This design was run with a modified .lib file in place of the original IHP SG13G2 PDK's. Gate delays, capacitances and power were changed (see the excerpt below), so these are not the results of the original IHP SG13G2. The PDK's .lef, .gds and wire RC files are unchanged.

<file path="config.mk">
export PLATFORM = ihp-sg13g2
export DESIGN_NAME = instr_fetch
export DESIGN_NICKNAME = d
export VERILOG_FILES = /design/src/rtl/cpu_pkg.sv /design/src/rtl/fetch_pc.sv /design/src/rtl/instr_fetch.sv
export SDC_FILE = /design/constraint.sdc
export NUM_CORES = 1
export LEC_CHECK = 0
export ABC_CLOCK_PERIOD_IN_PS = 2400
export BUFFER_PORTS_ARGS = -buffer_cell sg13g2_buf_2
export CAP_MARGIN = 20
export CORE_AREA = 24 24 87 90
export CTS_CLUSTER_SIZE = 6
export DETAILED_ROUTE_END_ITERATION = 6
export DIE_AREA = 0 0 111 114
export LIB_FILES = /design/modified/sg13g2_stdcell_typ_1p20V_25C.lib
export PLACE_DENSITY = 0.84
export SLEW_MARGIN = 25
export SYNTH_ARGS = -nofsm -noshare
export SYNTH_HDL_FRONTEND = slang
export SYNTH_SLANG_ARGS = --single-unit
export TNS_END_PERCENT = 20
</file>
<file path="constraint.sdc">
create_clock -name clock -period 2.4 [get_ports clock]
set_input_delay 0.24 -clock clock [delete_from_list [all_inputs] [get_ports clock]]
set_output_delay 0.24 -clock clock [all_outputs]
set_load 0.05 [all_outputs]
</file>
<file path="src/rtl/cpu_pkg.sv">
// Shared definitions for the 8-bit RISC CPU: widths, opcodes and fetch FSM states.
package cpu_pkg;

   localparam int unsigned ADDR_W = 5;
   localparam int unsigned DATA_W = 8;

   localparam logic [2:0] OP_HLT = 3'b000;
   localparam logic [2:0] OP_SKZ = 3'b001;
   localparam logic [2:0] OP_ADD = 3'b010;
   localparam logic [2:0] OP_AND = 3'b011;
   localparam logic [2:0] OP_XOR = 3'b100;
   localparam logic [2:0] OP_LDA = 3'b101;
   localparam logic [2:0] OP_STO = 3'b110;
   localparam logic [2:0] OP_JMP = 3'b111;

   typedef enum logic [2:0] {
      StIdle,
      StFetch,
      StLatch,
      StExec,
      StHalt
   } fetch_state_e;

endpackage

</file>
<file path="src/rtl/fetch_pc.sv">
// Program counter with sync clear, hold, +1, +2 and load; arithmetic wraps modulo 2^ADDR_W.
module fetch_pc #(
   parameter int unsigned ADDR_W = 5
) (
   input  logic              clock,
   input  logic              reset,
   input  logic              i_clear,
   input  logic              i_load,
   input  logic              i_inc2,
   input  logic              i_inc1,
   input  logic [ADDR_W-1:0] i_load_val,
   output logic [ADDR_W-1:0] o_pc
);

   logic [ADDR_W-1:0] r_pc;

   // PC register: clear beats load beats +2 beats +1; otherwise hold.
   always_ff @(posedge clock or posedge reset) begin
      if (reset) begin
         r_pc <= '0;
      end else if (i_clear) begin
         r_pc <= '0;
      end else if (i_load) begin
         r_pc <= i_load_val;
      end else if (i_inc2) begin
         r_pc <= r_pc + ADDR_W'(2);
      end else if (i_inc1) begin
         r_pc <= r_pc + ADDR_W'(1);
      end
   end

   assign o_pc = r_pc;

endmodule

</file>
<file path="src/rtl/instr_fetch.sv">
// Instruction fetch/sequencing stage: fetch FSM, instruction register, PC control and the
// memory port mux between the program-load path and the PC.
module instr_fetch #(
   parameter int unsigned ADDR_W = 5,
   parameter int unsigned DATA_W = 8
) (
   input  logic              clock,
   input  logic              reset,
   input  logic              load_in,
   input  logic              load_we,
   input  logic [ADDR_W-1:0] load_addr,
   input  logic [DATA_W-1:0] load_data,
   input  logic [DATA_W-1:0] mem_rdata,
   input  logic              acc_zero,
   output logic [ADDR_W-1:0] mem_addr,
   output logic              mem_rd,
   output logic              mem_we,
   output logic [DATA_W-1:0] mem_wdata,
   output logic [2:0]        opcode,
   output logic [ADDR_W-1:0] operand_addr,
   output logic              instr_valid,
   output logic              halted,
   output logic [ADDR_W-1:0] pc
);

   import cpu_pkg::*;

   fetch_state_e      r_state;
   fetch_state_e      w_state_next;
   logic [DATA_W-1:0] r_ir;
   logic [2:0]        w_ir_op;
   logic              w_load;
   logic              w_pc_clear;
   logic              w_pc_load;
   logic              w_pc_inc1;
   logic              w_pc_inc2;

   // Reset outranks the load path, so gate it to keep every output at its reset value.
   assign w_load  = load_in & ~reset;
   assign w_ir_op = r_ir[DATA_W-1 -: 3];

   fetch_pc #(
      .ADDR_W (ADDR_W)
   ) u_fetch_pc (
      .clock      (clock),
      .reset      (reset),
      .i_clear    (w_pc_clear),
      .i_load     (w_pc_load),
      .i_inc2     (w_pc_inc2),
      .i_inc1     (w_pc_inc1),
      .i_load_val (r_ir[ADDR_W-1:0]),
      .o_pc       (pc)
   );

   // State register.
   always_ff @(posedge clock or posedge reset) begin
      if (reset) begin
         r_state <= StIdle;
      end else begin
         r_state <= w_state_next;
      end
   end

   // Instruction register: captured in LATCH, discarded whenever load mode is active.
   always_ff @(posedge clock or posedge reset) begin
      if (reset) begin
         r_ir <= '0;
      end else if (load_in) begin
         r_ir <= '0;
      end else if (r_state == StLatch) begin
         r_ir <= mem_rdata;
      end
   end

   // Next state and PC control; load mode overrides everything, including the EXEC update.
   always_comb begin
      w_state_next = r_state;
      w_pc_clear   = 1'b0;
      w_pc_load    = 1'b0;
      w_pc_inc1    = 1'b0;
      w_pc_inc2    = 1'b0;
      if (load_in) begin
         w_state_next = StIdle;
         w_pc_clear   = 1'b1;
      end else begin
         unique case (r_state)
            StIdle: begin
               w_state_next = StFetch;
               w_pc_clear   = 1'b1;
            end
            StFetch: w_state_next = StLatch;
            StLatch: w_state_next = StExec;
            StExec: begin
               w_state_next = (w_ir_op == OP_HLT) ? StHalt : StFetch;
               if (w_ir_op == OP_JMP) begin
                  w_pc_load = 1'b1;
               end else if ((w_ir_op == OP_SKZ) && acc_zero) begin
                  w_pc_inc2 = 1'b1;
               end else begin
                  w_pc_inc1 = 1'b1;
               end
            end
            StHalt:  w_state_next = StHalt;
            default: w_state_next = StIdle;
         endcase
      end
   end

   assign mem_addr     = w_load ? load_addr : pc;
   assign mem_we       = w_load & load_we;
   assign mem_wdata    = w_load ? load_data : '0;
   assign mem_rd       = ~w_load & (r_state == StFetch);
   assign instr_valid  = (r_state == StExec);
   assign opcode       = instr_valid ? w_ir_op : OP_HLT;
   assign operand_addr = r_ir[ADDR_W-1:0];
   assign halted       = (r_state == StHalt);

endmodule

</file>
<file path="ihp-sg13g2_excerpts/config.mk">
# From ihp-sg13g2/config.mk (excerpt)
# The design's config.mk overrides what is set with ?=.
export DONT_USE_CELLS += \
sg13g2_lgcp_1 \
sg13g2_sighold \
sg13g2_slgcp_1 \
sg13g2_dfrbp_2
export MIN_ROUTING_LAYER    ?= Metal2
export MAX_ROUTING_LAYER    ?= Metal5
</file>
<file path="ihp-sg13g2_excerpts/tech.lef">
# From ihp-sg13g2/lef/sg13g2_tech.lef (excerpt)
LAYER Metal1
  TYPE ROUTING ;
  DIRECTION HORIZONTAL ;
  PITCH 0.42 ;
  WIDTH 0.16 ;
END Metal1
LAYER Metal2
  TYPE ROUTING ;
  DIRECTION VERTICAL ;
  PITCH 0.48 ;
  WIDTH 0.20 ;
END Metal2
LAYER Metal3
  TYPE ROUTING ;
  DIRECTION HORIZONTAL ;
  PITCH 0.42 ;
  WIDTH 0.20 ;
END Metal3
LAYER Metal4
  TYPE ROUTING ;
  DIRECTION VERTICAL ;
  PITCH 0.48 ;
  WIDTH 0.20 ;
END Metal4
LAYER Metal5
  TYPE ROUTING ;
  DIRECTION HORIZONTAL ;
  PITCH 0.42 ;
  WIDTH 0.20 ;
END Metal5
# From ihp-sg13g2/lef/sg13g2_stdcell.lef (excerpt)
SITE CoreSite
  CLASS CORE ;
  SIZE 0.48 BY 3.78 ;
END CoreSite
</file>
<file path="ihp-sg13g2_excerpts/setRC.tcl">
# From ihp-sg13g2/setRC.tcl (excerpt)
# kohm/um and pF/um, for estimates until the routed wires are extracted.
set_layer_rc -layer Metal2 -resistance 2.53519E-03 -capacitance 1.69121E-04
set_layer_rc -layer Metal3 -resistance 1.54329E-03 -capacitance 1.82832E-04
set_layer_rc -layer Metal4 -resistance 6.31424E-04 -capacitance 1.66454E-04
set_layer_rc -layer Metal5 -resistance 6.84051E-04 -capacitance 8.57431E-05
set_wire_rc -signal -resistance 2.07259E-03 -capacitance 1.73072E-04
set_wire_rc -clock -resistance 2.48603E-03 -capacitance 1.44812E-04
</file>
<file path="ihp-sg13g2_excerpts/modified/cells.lib">
/* modified .lib: these are not the original PDK's values */
/* Excerpt of the modified library that the flow read. Cells: for some kinds of gate, the type with
   the most total area after synthesis of the first run. It also covers part of the worst setup path
   after synthesis of the first run. Some of that path's arcs have their delay table, with only the
   index points near the path's slews and loads. Further tables are examples, with their first few
   index points only. Everything else is left out. */
/* /design/modified/sg13g2_stdcell_typ_1p20V_25C.lib (modified) */
library (sg13g2_stdcell_typ_1p20V_25C) {
  delay_model : table_lookup;
  capacitive_load_unit (1,pf);
  leakage_power_unit : "1pW";
  time_unit : "1ns";
  voltage_unit : "1V";
  nom_voltage : 1.2;
  power_lut_template (POWER_7x7ds1) {
    variable_1 : input_transition_time;
    variable_2 : total_output_net_capacitance;
  }
  lu_table_template (TIMING_DELAY_7x7ds1) {
    variable_1 : input_net_transition;
    variable_2 : total_output_net_capacitance;
  }
  power_lut_template (passive_POWER_7x1ds1) {
    variable_1 : input_transition_time;
  }
  cell (sg13g2_a21oi_1) {
    area : 9.072;
    cell_leakage_power : 93.8711;
    pin (Y) {
      direction : "output";
      function : "!((A1*A2)+B1)";
      timing () {
        related_pin : "A1";
        timing_sense : negative_unate;
        timing_type : combinational;
        cell_rise (TIMING_DELAY_7x7ds1) {
          index_1 ("0.0186, 0.0966");
          index_2 ("0.001, 0.0234, 0.039");
          values ( \
            "0.0469102, 0.178703, 0.268736", \
            "0.0726478, 0.211162, 0.301619" \
          );
        }
      }
    }
    pin (A1) {
      direction : "input";
      capacitance : 0.00334545;
      rise_capacitance : 0.00331437;
      fall_capacitance : 0.00337653;
    }
    pin (A2) {
      direction : "input";
      capacitance : 0.00338493;
      rise_capacitance : 0.00343636;
      fall_capacitance : 0.00333351;
    }
    pin (B1) {
      direction : "input";
      capacitance : 0.0031949;
      rise_capacitance : 0.00327317;
      fall_capacitance : 0.00311665;
    }
  }
  cell (sg13g2_and2_1) {
    area : 9.072;
    cell_leakage_power : 147.243;
    pin (X) {
      direction : "output";
      function : "(A*B)";
      timing () {
        related_pin : "A";
        timing_sense : positive_unate;
        timing_type : combinational;
        cell_rise (TIMING_DELAY_7x7ds1) {
          index_1 ("0.0186, 0.0966");
          index_2 ("0.001, 0.0234, 0.039");
          values ( \
            "0.0497231, 0.101311, 0.134089", \
            "0.0738654, 0.126184, 0.158904" \
          );
        }
      }
      internal_power () {
        related_pin : "B";
        rise_power (POWER_7x7ds1) {
          index_1 ("0.0186, 0.0966, 0.174");
          index_2 ("0.001, 0.0234");
          values ( \
            "0.0108864, 0.0114471", \
            "0.0105429, 0.0110449", \
            "0.0104804, 0.0108988" \
          );
        }
      }
    }
    pin (A) {
      direction : "input";
      capacitance : 0.00259341;
      rise_capacitance : 0.00259526;
      fall_capacitance : 0.00259155;
    }
    pin (B) {
      direction : "input";
      capacitance : 0.00258684;
      rise_capacitance : 0.00264129;
      fall_capacitance : 0.00253239;
    }
  }
  cell (sg13g2_buf_1) {
    area : 7.2576;
    cell_leakage_power : 100.388;
    pin (X) {
      direction : "output";
      function : "A";
      timing () {
        related_pin : "A";
        timing_sense : positive_unate;
        timing_type : combinational;
        cell_fall (TIMING_DELAY_7x7ds1) {
          index_1 ("0.0186, 0.0966, 0.174");
          index_2 ("0.001, 0.0234, 0.039, 0.0648");
          values ( \
            "0.0537523, 0.110049, 0.145629, 0.204171", \
            "0.0871909, 0.144979, 0.180627, 0.239216", \
            "0.107529, 0.166733, 0.202492, 0.261237" \
          );
        }
      }
    }
    pin (A) {
      direction : "input";
      capacitance : 0.00167491;
      rise_capacitance : 0.00169662;
      fall_capacitance : 0.0016532;
    }
  }
  cell (sg13g2_buf_2) {
    area : 9.072;
    pin (X) {
      direction : "output";
      function : "A";
      timing () {
        related_pin : "A";
        timing_sense : positive_unate;
        timing_type : combinational;
        cell_fall (TIMING_DELAY_7x7ds1) {
          index_1 ("0.0186, 0.0966, 0.174");
          index_2 ("0.001, 0.0468, 0.078");
          values ( \
            "0.0622687, 0.125019, 0.16086", \
            "0.0992753, 0.163352, 0.199279", \
            "0.123606, 0.189625, 0.225709" \
          );
        }
      }
    }
    pin (A) {
      direction : "input";
      capacitance : 0.00193825;
      rise_capacitance : 0.00197062;
      fall_capacitance : 0.00190588;
    }
  }
  cell (sg13g2_dfrbpq_1) {
    area : 48.9888;
    cell_leakage_power : 296.099;
    pin (Q) {
      direction : "output";
      function : "IQ";
      timing () {
        related_pin : "CLK";
        timing_sense : non_unate;
        timing_type : rising_edge;
        cell_rise (TIMING_DELAY_7x7ds1) {
          index_1 ("0.0186, 0.0966");
          index_2 ("0.001, 0.0234");
          values ( \
            "0.10004, 0.141796", \
            "0.124085, 0.166209" \
          );
        }
      }
    }
    pin (CLK) {
      direction : "input";
      capacitance : 0.00290816;
      rise_capacitance : 0.00311782;
      fall_capacitance : 0.00266357;
      internal_power () {
        rise_power (passive_POWER_7x1ds1) {
          index_1 ("0.0186, 0.0966");
          values ( \
            "0.0130352, 0.0125794" \
          );
        }
      }
    }
    pin (D) {
      direction : "input";
      capacitance : 0.0014906;
      rise_capacitance : 0.00148001;
      fall_capacitance : 0.00150121;
    }
    pin (RESET_B) {
      direction : "input";
      capacitance : 0.00534099;
      rise_capacitance : 0.00535142;
      fall_capacitance : 0.0053323;
    }
    ff (IQ,IQN) {
      clear : "RESET_B'";
      clocked_on : "CLK";
      next_state : "D";
    }
  }
  cell (sg13g2_inv_1) {
    area : 5.4432;
    cell_leakage_power : 48.5125;
    pin (Y) {
      direction : "output";
      function : "!(A)";
      timing () {
        related_pin : "A";
        timing_sense : negative_unate;
        timing_type : combinational;
        cell_rise (TIMING_DELAY_7x7ds1) {
          index_1 ("0.0186, 0.0966, 0.174");
          index_2 ("0.001, 0.0234, 0.039");
          values ( \
            "0.0158348, 0.0653706, 0.0986655", \
            "0.0306717, 0.0980818, 0.132703", \
            "0.0380837, 0.123993, 0.162652" \
          );
        }
      }
    }
    pin (A) {
      direction : "input";
      capacitance : 0.00286745;
      rise_capacitance : 0.0029192;
      fall_capacitance : 0.00281571;
    }
  }
  cell (sg13g2_mux2_1) {
    area : 18.144;
    cell_leakage_power : 152.73;
    pin (X) {
      direction : "output";
      function : "(!S*A0)+(S*A1)";
      timing () {
        related_pin : "A0";
        timing_sense : positive_unate;
        timing_type : combinational;
        cell_rise (TIMING_DELAY_7x7ds1) {
          index_1 ("0.0186, 0.0966, 0.174");
          index_2 ("0.001, 0.0234");
          values ( \
            "0.0902045, 0.170837", \
            "0.130753, 0.211765", \
            "0.158346, 0.240378" \
          );
        }
      }
    }
    pin (A0) {
      direction : "input";
      capacitance : 0.00214102;
      rise_capacitance : 0.00217372;
      fall_capacitance : 0.00210832;
    }
    pin (A1) {
      direction : "input";
      capacitance : 0.00222115;
      rise_capacitance : 0.00225371;
      fall_capacitance : 0.00218859;
    }
    pin (S) {
      direction : "input";
      capacitance : 0.00388874;
      rise_capacitance : 0.00392437;
      fall_capacitance : 0.0038531;
    }
  }
  cell (sg13g2_nand2_1) {
    area : 7.2576;
    cell_leakage_power : 77.1833;
    pin (Y) {
      direction : "output";
      function : "!(A*B)";
      timing () {
        related_pin : "A";
        timing_sense : negative_unate;
        timing_type : combinational;
        cell_rise (TIMING_DELAY_7x7ds1) {
          index_1 ("0.0186, 0.0966");
          index_2 ("0.001, 0.0234");
          values ( \
            "0.0184016, 0.0703568", \
            "0.0354015, 0.104906" \
          );
        }
      }
      internal_power () {
        related_pin : "B";
        rise_power (POWER_7x7ds1) {
          index_1 ("0.0186, 0.0966");
          index_2 ("0.001, 0.0234, 0.039");
          values ( \
            "0.00182224, 0.00196007, 0.00193701", \
            "0.00167973, 0.0018329, 0.00183776" \
          );
        }
      }
    }
    pin (A) {
      direction : "input";
      capacitance : 0.0032611;
      rise_capacitance : 0.00330823;
      fall_capacitance : 0.00321397;
    }
    pin (B) {
      direction : "input";
      capacitance : 0.00336528;
      rise_capacitance : 0.00349851;
      fall_capacitance : 0.00323203;
    }
  }
  cell (sg13g2_nor2_1) {
    area : 7.2576;
    cell_leakage_power : 60.5342;
    pin (Y) {
      direction : "output";
      function : "!(A+B)";
    }
    pin (A) {
      direction : "input";
      capacitance : 0.00270621;
      rise_capacitance : 0.00268084;
      fall_capacitance : 0.00273157;
    }
    pin (B) {
      direction : "input";
      capacitance : 0.00259796;
      rise_capacitance : 0.00266357;
      fall_capacitance : 0.00253235;
    }
  }
  cell (sg13g2_nor2b_1) {
    area : 9.072;
    pin (Y) {
      direction : "output";
      function : "!(A+!B_N)";
      timing () {
        related_pin : "B_N";
        timing_sense : positive_unate;
        timing_type : combinational;
        cell_fall (TIMING_DELAY_7x7ds1) {
          index_1 ("0.0186, 0.0966, 0.174");
          index_2 ("0.001, 0.0234");
          values ( \
            "0.0365358, 0.0700098", \
            "0.0572408, 0.0914469", \
            "0.0700935, 0.104908" \
          );
        }
      }
    }
    pin (A) {
      direction : "input";
      capacitance : 0.0026019;
      rise_capacitance : 0.00266767;
      fall_capacitance : 0.00253613;
    }
    pin (B_N) {
      direction : "input";
      capacitance : 0.00201668;
      rise_capacitance : 0.00204356;
      fall_capacitance : 0.00198981;
    }
  }
  cell (sg13g2_o21ai_1) {
    area : 9.072;
    cell_leakage_power : 78.5168;
    pin (Y) {
      direction : "output";
      function : "!((A1+A2)*B1)";
      timing () {
        related_pin : "A2";
        timing_sense : negative_unate;
        timing_type : combinational;
        cell_rise (TIMING_DELAY_7x7ds1) {
          index_1 ("0.0186, 0.0966, 0.174");
          index_2 ("0.0234, 0.039, 0.0648, 0.108");
          values ( \
            "0.231509, 0.346398, 0.536186, 0.853062", \
            "0.269631, 0.384896, 0.57481, 0.892416", \
            "0.306871, 0.422604, 0.61256, 0.930158" \
          );
        }
      }
    }
    pin (A1) {
      direction : "input";
      capacitance : 0.00333783;
      rise_capacitance : 0.00342954;
      fall_capacitance : 0.00324613;
    }
    pin (A2) {
      direction : "input";
      capacitance : 0.00330719;
      rise_capacitance : 0.00349226;
      fall_capacitance : 0.00312212;
    }
    pin (B1) {
      direction : "input";
      capacitance : 0.00317753;
      rise_capacitance : 0.00326662;
      fall_capacitance : 0.00308844;
    }
  }
  cell (sg13g2_or4_1) {
    area : 14.5152;
    cell_leakage_power : 85.6352;
    pin (X) {
      direction : "output";
      function : "(A+B+C+D)";
      timing () {
        related_pin : "A";
        timing_sense : positive_unate;
        timing_type : combinational;
        cell_rise (TIMING_DELAY_7x7ds1) {
          index_1 ("0.0186, 0.0966");
          index_2 ("0.001, 0.0234, 0.039");
          values ( \
            "0.0709275, 0.144051, 0.190445", \
            "0.116162, 0.189124, 0.235534" \
          );
        }
      }
    }
    pin (A) {
      direction : "input";
      capacitance : 0.00271724;
      rise_capacitance : 0.00273107;
      fall_capacitance : 0.00270341;
    }
    pin (B) {
      direction : "input";
      capacitance : 0.00262201;
      rise_capacitance : 0.00265886;
      fall_capacitance : 0.00258516;
    }
    pin (C) {
      direction : "input";
      capacitance : 0.00258761;
      rise_capacitance : 0.00264114;
      fall_capacitance : 0.00253409;
    }
    pin (D) {
      direction : "input";
      capacitance : 0.0025014;
      rise_capacitance : 0.0026109;
      fall_capacitance : 0.00239191;
    }
  }
  cell (sg13g2_xnor2_1) {
    area : 14.5152;
    cell_leakage_power : 136.337;
    pin (Y) {
      direction : "output";
      function : "!(A^B)";
      timing () {
        related_pin : "A";
        timing_sense : non_unate;
        timing_type : combinational;
        cell_rise (TIMING_DELAY_7x7ds1) {
          index_1 ("0.0186, 0.0966, 0.174");
          index_2 ("0.001, 0.0234");
          values ( \
            "0.042429, 0.145404", \
            "0.0639115, 0.170495", \
            "0.0772568, 0.192166" \
          );
        }
      }
    }
    pin (A) {
      direction : "input";
      capacitance : 0.00635262;
      rise_capacitance : 0.00639013;
      fall_capacitance : 0.00631512;
    }
    pin (B) {
      direction : "input";
      capacitance : 0.00574979;
      rise_capacitance : 0.00577386;
      fall_capacitance : 0.00572572;
    }
  }
}
</file>
(results with the modified .lib)
# Cells and area after synthesis of the first run, for the excerpt's cell types
[synth_cells_by_type] cell="dfrbpq_1" n=16 total_area_um2=783.8
[synth_cells_by_type] cell="nand2_1" n=25 total_area_um2=181.4
[synth_cells_by_type] cell="and2_1" n=17 total_area_um2=154.2
[synth_cells_by_type] cell="o21ai_1" n=14 total_area_um2=127.0
[synth_cells_by_type] cell="a21oi_1" n=12 total_area_um2=108.9
[synth_cells_by_type] cell="buf_1" n=11 total_area_um2=79.8
[synth_cells_by_type] cell="nor2_1" n=9 total_area_um2=65.3
[synth_cells_by_type] cell="inv_1" n=8 total_area_um2=43.5
[synth_cells_by_type] cell="mux2_1" n=2 total_area_um2=36.3
[synth_cells_by_type] cell="or4_1" n=2 total_area_um2=29.0
[synth_cells_by_type] cell="nor2b_1" n=3 total_area_um2=27.2
[synth_cells_by_type] cell="xnor2_1" n=1 total_area_um2=14.5
[synth_cells_by_type] cell="buf_2" n=1 total_area_um2=9.1
[synth_cells_by_type] cell="types not in the excerpt (13)" n=24 total_area_um2=308.3
[synth_cells_by_type] cell="total" n=145 total_area_um2=1968.5

# Worst setup path after synthesis of the first run, arc by arc
# OpenSTA, ideal clock, no wires.
[synth_launch] path_kind="input to output" port_arrival_ns=0.2400
[synth_arcs] cell="buf_2" arc="A -> X" edges="fall -> fall" input_transition_ns=0.0000 fanout=8 load_pF=0.0199 arc_delay_ns=0.0792 t_out_ns=0.3192
[synth_arcs] cell="nor2b_1" arc="B_N -> Y" edges="fall -> fall" input_transition_ns=0.0435 fanout=1 load_pF=0.0016 arc_delay_ns=0.0441 t_out_ns=0.3633
[synth_arcs] cell="buf_1" arc="A -> X" edges="fall -> fall" input_transition_ns=0.0127 fanout=9 load_pF=0.0284 arc_delay_ns=0.1189 t_out_ns=0.4822
[synth_arcs] cell="o21ai_1" arc="A2 -> Y" edges="fall -> rise" input_transition_ns=0.0966 fanout=1 load_pF=0.0500 arc_delay_ns=0.4659 t_out_ns=0.9481
[synth_capture] arrival_time_ns=0.9481 t_required_ns=2.1600 setup_slack_ns=1.2119

(results with the modified .lib)
==> reports/metrics.yaml, run 1 <==
detailed_routing:
  antenna_left: 0
  route.detailed.drc: 0
  vias: 1160
  drt_iter0_markers: 80
  routed_via_density: 5.83
  wire_per_inst_um: 25.1
  drtPass1Iterations: 4
  wirelength_mm: 5.00
die:
  taps: 0
  ioPinCount: 56
  die_x_um: 111
  initial_core_util: 0.518
  row_count: 16
  dieArea_mm2: 0.0127
  die_h_um: 114
  core_area_mm2: 0.00380
setup_path:
  r2r_setup_slack_ns: 1.30
  critical_path.max_stage_delay_ns: 0.17
  cp_slowest_cell: "buf_1"
  critPathBufInv: 3
  path_max_fanout: 8
  path_delay_family: "buffers and inverters"
  critical_path.startpoint_type: "flip-flop"
  rr_startpoint: "r_state[1]"
  path_class: "flip-flop to output port"
  cp_data_arrival_time_ns: 0.96
  startpoint: "r_state[1]"
  required_ns: 2.16
  cp-end-kind: "output port"
  path_cells: "nand3b_1 > buf_1 > inv_1 > and2_1 > buf_2"
synthesis:
  synth_cell_types: 26
  avgSynthCellArea_um2: 13.6
  yosysSeqAreaShare: 0.398
  synthCells: 145
  ys_warn_count: 1
  synth.net_count: 171
  synth_seq_cells: 16
  syn_area_mm2: 0.00197
finish:
  drive_gt1_frac: 0.312
  fillers: 228
  area_delta_synth_final_pct: 23.3
  fin_nets: 227
  n_antenna_cell: 0
  finish.utilization: 0.638
global_routing:
  grt_use_total: 0.0568
  grt_max_degree: 9
  grt_overflow_total: 0
  grt_pass1_wl_mm: 7.76
  grt_antenna_before_repair: 0
  grt_pass1_vias: 1141
timing:
  fmax_ghz: 0.836
  hold_slack_ns: 0.206
  maxSlewViolCount: 0
  setup_viol: 0
  worst_pin_slew_ns: 0.239
  post-route-period-util: 0.499
  post-route-min-period_ns: 1.20
  setup_tns_ns: 0
  skew_ns: 0.00631
  slew_headroom: 0.905
  hold_viol: 0
  drv_fanout: 0
  rsz0062_at_grt: "false"
placed_design:
  port_buffers: 55
  dp_hpwl_mm: 4.30
  gp_congestion: 0.643
cts:
  postCtsSetupBuffers: 0
  clock-root-buffer: "buf_2"
  clk_pin_slew_ns: 0.05
  post_cts_resized: 0
  cts_buffers: 5
  cts_sinks: 16
  holdBufCountCts: 0
  cts_tree: "done"
  clockBufferDepth: 2
  htreeDepth: 2
  clock_latency_ns: 0.18
pwr:
  irDropWorstVdd_uv: 3180
  power.density_mw_per_mm2: 284
  leakage_nw: 81.5
flow_run:
  maxCapViolations: 0
status:
  outcome: "completed"
worst_hold_path:
  hold_class: "input pin to flip-flop"
  holdCritStartpoint: "mem_rdata[5]"
==> cells in the mapped netlist, drive strengths merged <==
cell | n | area (um^2)
a21o | 2 | 25.4
a21oi | 12 | 109
a221oi | 2 | 29.0
a22oi | 3 | 32.5
and2 | 17 | 154
buf | 15 | 151
dfrbpq | 16 | 784
inv | 8 | 43.5
mux2 | 2 | 36.3
nand2 | 25 | 181
nand2b | 1 | 9.07
nand3 | 2 | 18.1
nand3b | 3 | 38.1
nor2 | 9 | 65.3
nor2b | 3 | 27.2
nor3 | 5 | 52.6
nor4 | 2 | 32.7
o21ai | 14 | 127
or2 | 1 | 9.07
or4 | 2 | 29.0
xnor2 | 1 | 14.5
==> power by group <==
group / switching, mW / total [mW] / internal, mW
clock: 0.0545 / 0.0949 / 0.0403
sequential: 0.0120 / 0.461 / 0.449
combinational: 0.0831 / 0.135 / 0.0514
==> worst paths after layout <==
check                                           to  depth (start not counted)
worst max-delay path                     opcode[1]                          5
worst min-delay path                       r_ir[5]                          3
min in group asynchronous       u_fetch_pc.o_pc[3]                          2
worst max register to register  u_fetch_pc.o_pc[3]                          6
worst min register to register             r_ir[1]                          2
max in group asynchronous                  r_ir[4]                          4
==> state kept, by name, summed over array words and instances (netlist names) <==
name,flops
r_state,3
r_ir,8
u_fetch_pc.o_pc,5
==> cell families (layout without fill, tap and decap cells) <==
family,after synthesis,after routing,synth area share
xor+xnor,1,1,0.00737
compound gates,33,33,0.164
flops,16,16,0.398
mux,2,2,0.0184
buf+inv,23,77,0.0986
simple gates,70,70,0.313
==> metrics by stage <==
step	setup WS [ns]	power (mW)	cells	instance area [um^2]
finish	1.20	0.690	199	2430
global route	1.11	0.715	199	2430
CTS	1.19	0.693	199	2430
detailed placement	1.25	0.602	194	2380
global placement	1.31	0.597	194	2380
floorplan	1.21	0.571	145	1970
==> cell usage in the layout, fill, tap and decap left out, drive strengths merged <==
cell type  Yosys  layout
a21o           2       2
a21oi         12      12
a221oi         2       2
a22oi          3       3
and2          17      17
buf           15      69
dfrbpq        16      16
inv            8       8
mux2           2       2
nand2         25      25
nand2b         1       1
nand3          2       2
nand3b         3       3
nor2           9       9
nor2b          3       3
nor3           5       5
nor4           2       2
o21ai         14      14
or2            1       1
or4            2       2
xnor2          1       1
==> tightest hold or removal path: cells and delay by family <==
kind	cells	cell delay (ns)
compound gates	1	0.04
buf+inv	1	0.06
simple gates	1	0.03
==> layer usage <==
metal	GRT usage	wire length, um
Metal5	0	0
Metal4	0	68
Metal3	0.0946	2520
Metal2	0.138	2410
==> area by class of cell <==
| class | count | area (um^2) | share of cell area |
|---|---|---|---|
| Clock buffer | 5 | 45.4 | 0.0187 |
| Sequential cell | 16 | 784 | 0.323 |
| Inverter | 8 | 43.5 | 0.0179 |
| Timing Repair Buffer | 64 | 564 | 0.232 |
| Multi-Input combinational cell | 106 | 991 | 0.408 |
Power figures use the tool's default switching activity.
==> run 2: changes to the inputs <==
--- a/config.mk
+++ b/config.mk
@@ -5,15 +5,15 @@
 export SDC_FILE = /design/constraint.sdc
 export NUM_CORES = 1
 export LEC_CHECK = 0
-export ABC_CLOCK_PERIOD_IN_PS = 2400
+export ABC_CLOCK_PERIOD_IN_PS = 1300
 export BUFFER_PORTS_ARGS = -buffer_cell sg13g2_buf_2
 export CAP_MARGIN = 20
-export CORE_AREA = 24 24 87 90
+export CORE_MARGIN = 24
+export CORE_UTILIZATION = 48
 export CTS_CLUSTER_SIZE = 6
 export DETAILED_ROUTE_END_ITERATION = 6
-export DIE_AREA = 0 0 111 114
 export LIB_FILES = /design/modified/sg13g2_stdcell_typ_1p20V_25C.lib
-export PLACE_DENSITY = 0.84
+export PLACE_DENSITY = 0.8
 export SLEW_MARGIN = 25
 export SYNTH_ARGS = -nofsm -noshare
 export SYNTH_HDL_FRONTEND = slang
==> constraint.sdc (replaced) <==
create_clock -name clock -period 1.3 [get_ports clock]
set_input_delay 0.13 -clock clock [delete_from_list [all_inputs] [get_ports clock]]
set_output_delay 0.13 -clock clock [all_outputs]
set_load 0.05 [all_outputs]
(results with the modified .lib)
==> reports/metrics.yaml, run 2 (synthesis results as in run 1) <==
timing:
  maxSlewViolCount: 0  # unchanged
  skew_ns: 0.00495  # -0.00136 ns
  worst_pin_slew_ns: 0.209  # -0.0303 ns
  setup_viol: 0  # unchanged
  post-route-period-util: 0.857
  slew_headroom: 0.917  # +0.0121
  drv_fanout: 0  # unchanged
  fmax_ghz: 0.897
  rsz0062_at_grt: "false"
  post-route-min-period_ns: 1.11
  setup_tns_ns: 0  # unchanged
  hold_viol: 0  # unchanged
placed_design:
  postPlaceCellArea_mm2: 0.00238  # about the same
  dp_hpwl_mm: 4.15  # -3.5%
  port_buffers: 55  # unchanged
  gp_congestion: 0.624  # -3.0%
die:
  initial_core_util: 0.510  # -0.00778
  core_area_mm2: 0.00386  # +1.5%
  taps: 0  # unchanged
  die_x_um: 112  # +0.94%
  dieArea_mm2: 0.0126  # -0.80%
  row_count: 16  # unchanged
  die_h_um: 112  # -1.7%
  ioPinCount: 56  # unchanged
setup_path:
  endpoint: "opcode[1]"
  path_class: "flip-flop to output port"
  critical_path.startpoint_type: "flip-flop"
  r2r_setup_slack_ns: 0.29  # -1.01 ns
  cp-end-kind: "output port"
  path_max_fanout: 6  # -2
  startpoint: "r_state[1]"
  reg2reg_to: "u_fetch_pc.o_pc[3]"
  cp_data_arrival_time_ns: 0.98  # +0.02 ns
  reg2regPathDepth: 7  # +1
  required_ns: 1.17  # -0.99 ns
  rr_startpoint: "r_state[1]"
pwr:
  leakage_nw: 85.8  # +5.3%
  total_power_mw: 1.28  # +85%
  irDropWorstVdd_uv: 6200  # +95%
  power.density_mw_per_mm2: 525  # +85%
finish:
  fillers: 232  # +1.8%
  final_common_cell: "buf_2"
  multiInputGateArea_um2: 991  # unchanged
  fin_nets: 227  # unchanged
  drive_gt1_frac: 0.317  # +0.00503
  area_delta_synth_final_pct: 23.4  # about the same
  fin_area_mm2: 0.00243  # about the same
  layout_common_cells: "buf_2, nand2_1, and2_1, dfrbpq_1, o21ai_1"
  finish.utilization: 0.629  # -0.00913
  largest_reg_flops: 8  # unchanged
  n_antenna_cell: 0  # unchanged
  regMostFlops: "r_ir"
  seq_area_um2: 784  # unchanged
global_routing:
  grt_antenna_before_repair: 0  # unchanged
  grt_overflow_total: 0  # unchanged
  grt_pass1_wl_mm: 7.50  # -3.4%
  grt_pass1_vias: 1152  # +0.96%
  grt_max_degree: 9  # unchanged
  grt_use_total: 0.0549  # -0.00184
cts:
  cts_buffers: 5  # unchanged
  clock-root-buffer: "buf_2"
  clockBufferDepth: 2  # unchanged
  clk_pin_slew_ns: 0.05  # about the same
  cts_tree: "done"
  htreeDepth: 2  # unchanged
  postCtsSetupBuffers: 0  # unchanged
  holdBufCountCts: 0  # unchanged
  post_cts_resized: 0  # unchanged
  clock_latency_ns: 0.18  # about the same
  cts_sinks: 16  # unchanged
detailed_routing:
  wirelength_mm: 4.86  # -2.7%
  routed_via_density: 5.69  # -2.4%
  wire_per_inst_um: 24.4  # -2.7%
  drt_iter0_markers: 80  # unchanged
  route.detailed.drc: 0  # unchanged
  vias: 1132  # -2.4%
  antenna_left: 0  # unchanged
  drtPass1Iterations: 4  # unchanged
status:
  outcome: "completed"
flow_run:
  maxCapViolations: 0  # unchanged
worst_hold_path:
  hold_class: "input pin to flip-flop"
run 2: cell types whose count changed in the layout (fill, tap and decap cells not counted):
cell   previous run  this run
buf_1             9         8
buf_2            60        61
run 2: metrics by stage:
stage	cells	setup WS [ns]	hold slack, ns
after global placement	194	0.351	0.215
after floorplan	145	0.299	0.200
after detailed placement	194	0.323	0.218
final	199	0.185	0.100
after CTS	199	0.205	0.0943
after global routing	199	0.0760	0.0764
run 2: metal layers:
layer	track usage	wire, um
Metal3	0.0902	2520
Metal4	0	53
Metal5	0	0
Metal2	0.135	2290
run 2: how the worst min path moves through the flow:
stage / from / endpoint / slack (ns) / cells after the start
finish: mem_rdata[3] / r_ir[3] / 0.10 / 3
global route: mem_rdata[5] / r_ir[5] / 0.08 / 3
CTS: mem_rdata[5] / r_ir[5] / 0.09 / 3
detailed placement: r_ir[2] / r_ir[2] / 0.22 / 2
global placement: r_ir[3] / r_ir[3] / 0.21 / 2
floorplan: r_state[2] / r_state[1] / 0.20 / 2
run 2: cell type report:
type | instances | share of cell area
timing repair buffer | 64 | 0.233
multi-input combinational | 106 | 0.408
inverter | 8 | 0.0179
sequential | 16 | 0.323
clock buffer | 5 | 0.0187
run 2: critical path, stage by stage, from the launching register on:
cell	delay [ns]
dfrbpq_1	0.16
nand3b_1	0.16
buf_1	0.16
inv_1	0.10
and2_1	0.08
buf_2	0.14
run 2: where the power goes:
group | switching, mW | internal, mW
sequential | 0.0222 | 0.829
clock | 0.103 | 0.0744
combinational | 0.153 | 0.0953
total | 0.278 | 0.998
==> run 3: changes to the inputs <==
--- a/config.mk
+++ b/config.mk
@@ -13,7 +13,7 @@
 export CTS_CLUSTER_SIZE = 6
 export DETAILED_ROUTE_END_ITERATION = 6
 export LIB_FILES = /design/modified/sg13g2_stdcell_typ_1p20V_25C.lib
-export PLACE_DENSITY = 0.8
+export PLACE_DENSITY = 0.82
 export SLEW_MARGIN = 25
 export SYNTH_ARGS = -nofsm -noshare
 export SYNTH_HDL_FRONTEND = slang
(results with the modified .lib)
==> reports/metrics.yaml, run 3 (synthesis results as in run 1) <==
status:
  outcome: "completed"
pwr:
  leakage_nw: 91.5  # +6.7%
  sequentialPowerShare: 0.668  # about the same
  swShare: 0.216  # -0.00187
  internal_power_uw: 999  # about the same
  irDropWorstVdd_uv: 2510  # -60%
  power.density_mw_per_mm2: 523  # -0.43%
  switchingPower_uw: 275  # -1.1%
  clock_power_share: 0.136  # -0.003
  pwr-share-comb: 0.195  # about the same
setup_path:
  path_class: "flip-flop to output port"
  rr_startpoint: "r_state[1]"
  required_ns: 1.17  # about the same
  path_max_fanout: 7  # +1
  critical_path.startpoint_type: "flip-flop"
  startpoint: "r_state[1]"
  cp_data_arrival_time_ns: 0.95  # -0.03 ns
  cp-end-kind: "output port"
timing:
  post-route-min-period_ns: 1.08  # -0.0309 ns
  skew_ns: 0.00611  # +0.00116 ns
  fmax_ghz: 0.923  # +2.8%
  worst_pin_slew_ns: 0.220  # +0.0114 ns
  setup_viol: 0  # unchanged
  setup_ws_ns: 0.216  # +0.0309 ns
  maxSlewViolCount: 0  # unchanged
  hold_viol: 0  # unchanged
  slew_headroom: 0.912  # -0.00455
  hold_slack_ns: 0.107  # +0.00676 ns
  drv_fanout: 0  # unchanged
  rsz0062_at_grt: "false"
  post-route-period-util: 0.834  # -0.0237
  setup_tns_ns: 0  # unchanged
die:
  dieArea_mm2: 0.0126  # unchanged
  taps: 0  # unchanged
  die_h_um: 112  # unchanged
  initial_core_util: 0.510  # unchanged
  row_count: 16  # unchanged
  ioPinCount: 56  # unchanged
  core_area_mm2: 0.00386  # unchanged
  die_x_um: 112  # unchanged
finish:
  fillers: 188  # -19%
  regMostFlops: "r_ir"
  n_antenna_cell: 0  # unchanged
  drive_gt1_frac: 0.310  # -0.00658
  layout_common_cells: "buf_2, nand2_1, and2_1, dfrbpq_1, o21ai_1"
  fin_nets: 228  # +0.44%
  final_common_cell: "buf_2"
  largest_reg_flops: 8  # unchanged
  area_delta_synth_final_pct: 23.7
  instances_no_fill: 200  # +0.50%
global_routing:
  grt_overflow_total: 0  # unchanged
  grt_pass1_wl_mm: 7.47  # -0.29%
  grt_pass1_vias: 1148  # -0.35%
  grt_use_total: 0.0542  # -0.000745
  grt_antenna_before_repair: 0  # unchanged
  grt_max_degree: 9  # unchanged
placed_design:
  port_buffers: 55  # unchanged
  gp_congestion: 0.626  # +0.27%
  dp.cells: 195  # +0.52%
  dp_hpwl_mm: 4.25  # +2.6%
  dp_slack_ns: 0.317  # -0.00603 ns
detailed_routing:
  route.detailed.drc: 0  # unchanged
  wirelength_mm: 4.90  # +0.86%
  routed_via_density: 5.68  # -0.24%
  antenna_left: 0  # unchanged
  drt_iter0_markers: 99  # +24%
  wire_per_inst_um: 24.5  # +0.36%
  drtPass1Iterations: 4  # unchanged
  vias: 1135  # +0.27%
worst_hold_path:
  hold_class: "input pin to flip-flop"
  holdCritStartpoint: "mem_rdata[1]"
cts:
  cts_sinks: 16  # unchanged
  post_cts_resized: 0  # unchanged
  cts_tree: "done"
  htreeDepth: 2  # unchanged
  holdBufCountCts: 0  # unchanged
  postCtsSetupBuffers: 0  # unchanged
  clock-root-buffer: "buf_2"
  clock_latency_ns: 0.18  # about the same
  cts_buffers: 5  # unchanged
  clockBufferDepth: 2  # unchanged
  clk_pin_slew_ns: 0.05  # about the same
flow_run:
  maxCapViolations: 0  # unchanged
==> run 3: cell count changes in the layout (fill, tap and decap cells not counted), sizes merged <==
cell  change
buf       +1
==> run 3: power by group through the flow <==
stage | clock network (mW) | logic, mW | registers (mW)
CTS | 0.176 | 0.249 | 0.851
global placement | 0 | 0.242 | 0.861
global route | 0.195 | 0.269 | 0.854
detailed placement | 0 | 0.248 | 0.862
finish | 0.174 | 0.249 | 0.851
floorplan | 0 | 0.202 | 0.851
==> run 3: per-stage QoR <==
| step | cell area, um^2 | utilization | total power [mW] |
|---|---|---|---|
| finish | 2430 | 0.631 | 1.27 |
| global route | 2430 | 0.631 | 1.32 |
| CTS | 2430 | 0.631 | 1.28 |
| detailed placement | 2390 | 0.619 | 1.11 |
| global placement | 2390 | 0.619 | 1.10 |
| floorplan | 1970 | - | 1.05 |
==> run 3: final timing paths <==
check | end | depth (start not counted) | slack [ns]
min | r_ir[1] | 3 | 0.11
max in group asynchronous | r_ir[7] | 3 | 0.87
min reg2reg | r_ir[1] | 2 | 0.22
min in group asynchronous | u_fetch_pc.o_pc[0] | 2 | 0.17
max reg2reg | u_fetch_pc.o_pc[2] | 7 | 0.31
max | opcode[1] | 5 | 0.22
==> run 3: cell type report <==
cell class                 instances  area (um^2)  share of cell area
multi-input combinational        106          991               0.407
sequential                        16          784               0.322
timing repair buffer              65          572               0.235
clock buffer                       5         45.4              0.0186
inverter                           8         43.5              0.0179
==> run 3: routing by layer <==
layer | vias up | wire length [um] | GRT usage
Metal1 | 599 | - | -
Metal2 | 506 | 2310 | 0.129
Metal3 | 30 | 2460 | 0.0916
Metal4 | 0 | 137 | 0
Metal5 | - | 0 | 0
==> run 3: worst max-delay path, cell delays in order, from the launching register on <==
cell	delay [ns]
dfrbpq_1	0.16
nand3b_1	0.13
buf_1	0.16
inv_1	0.10
and2_1	0.08
buf_2	0.14
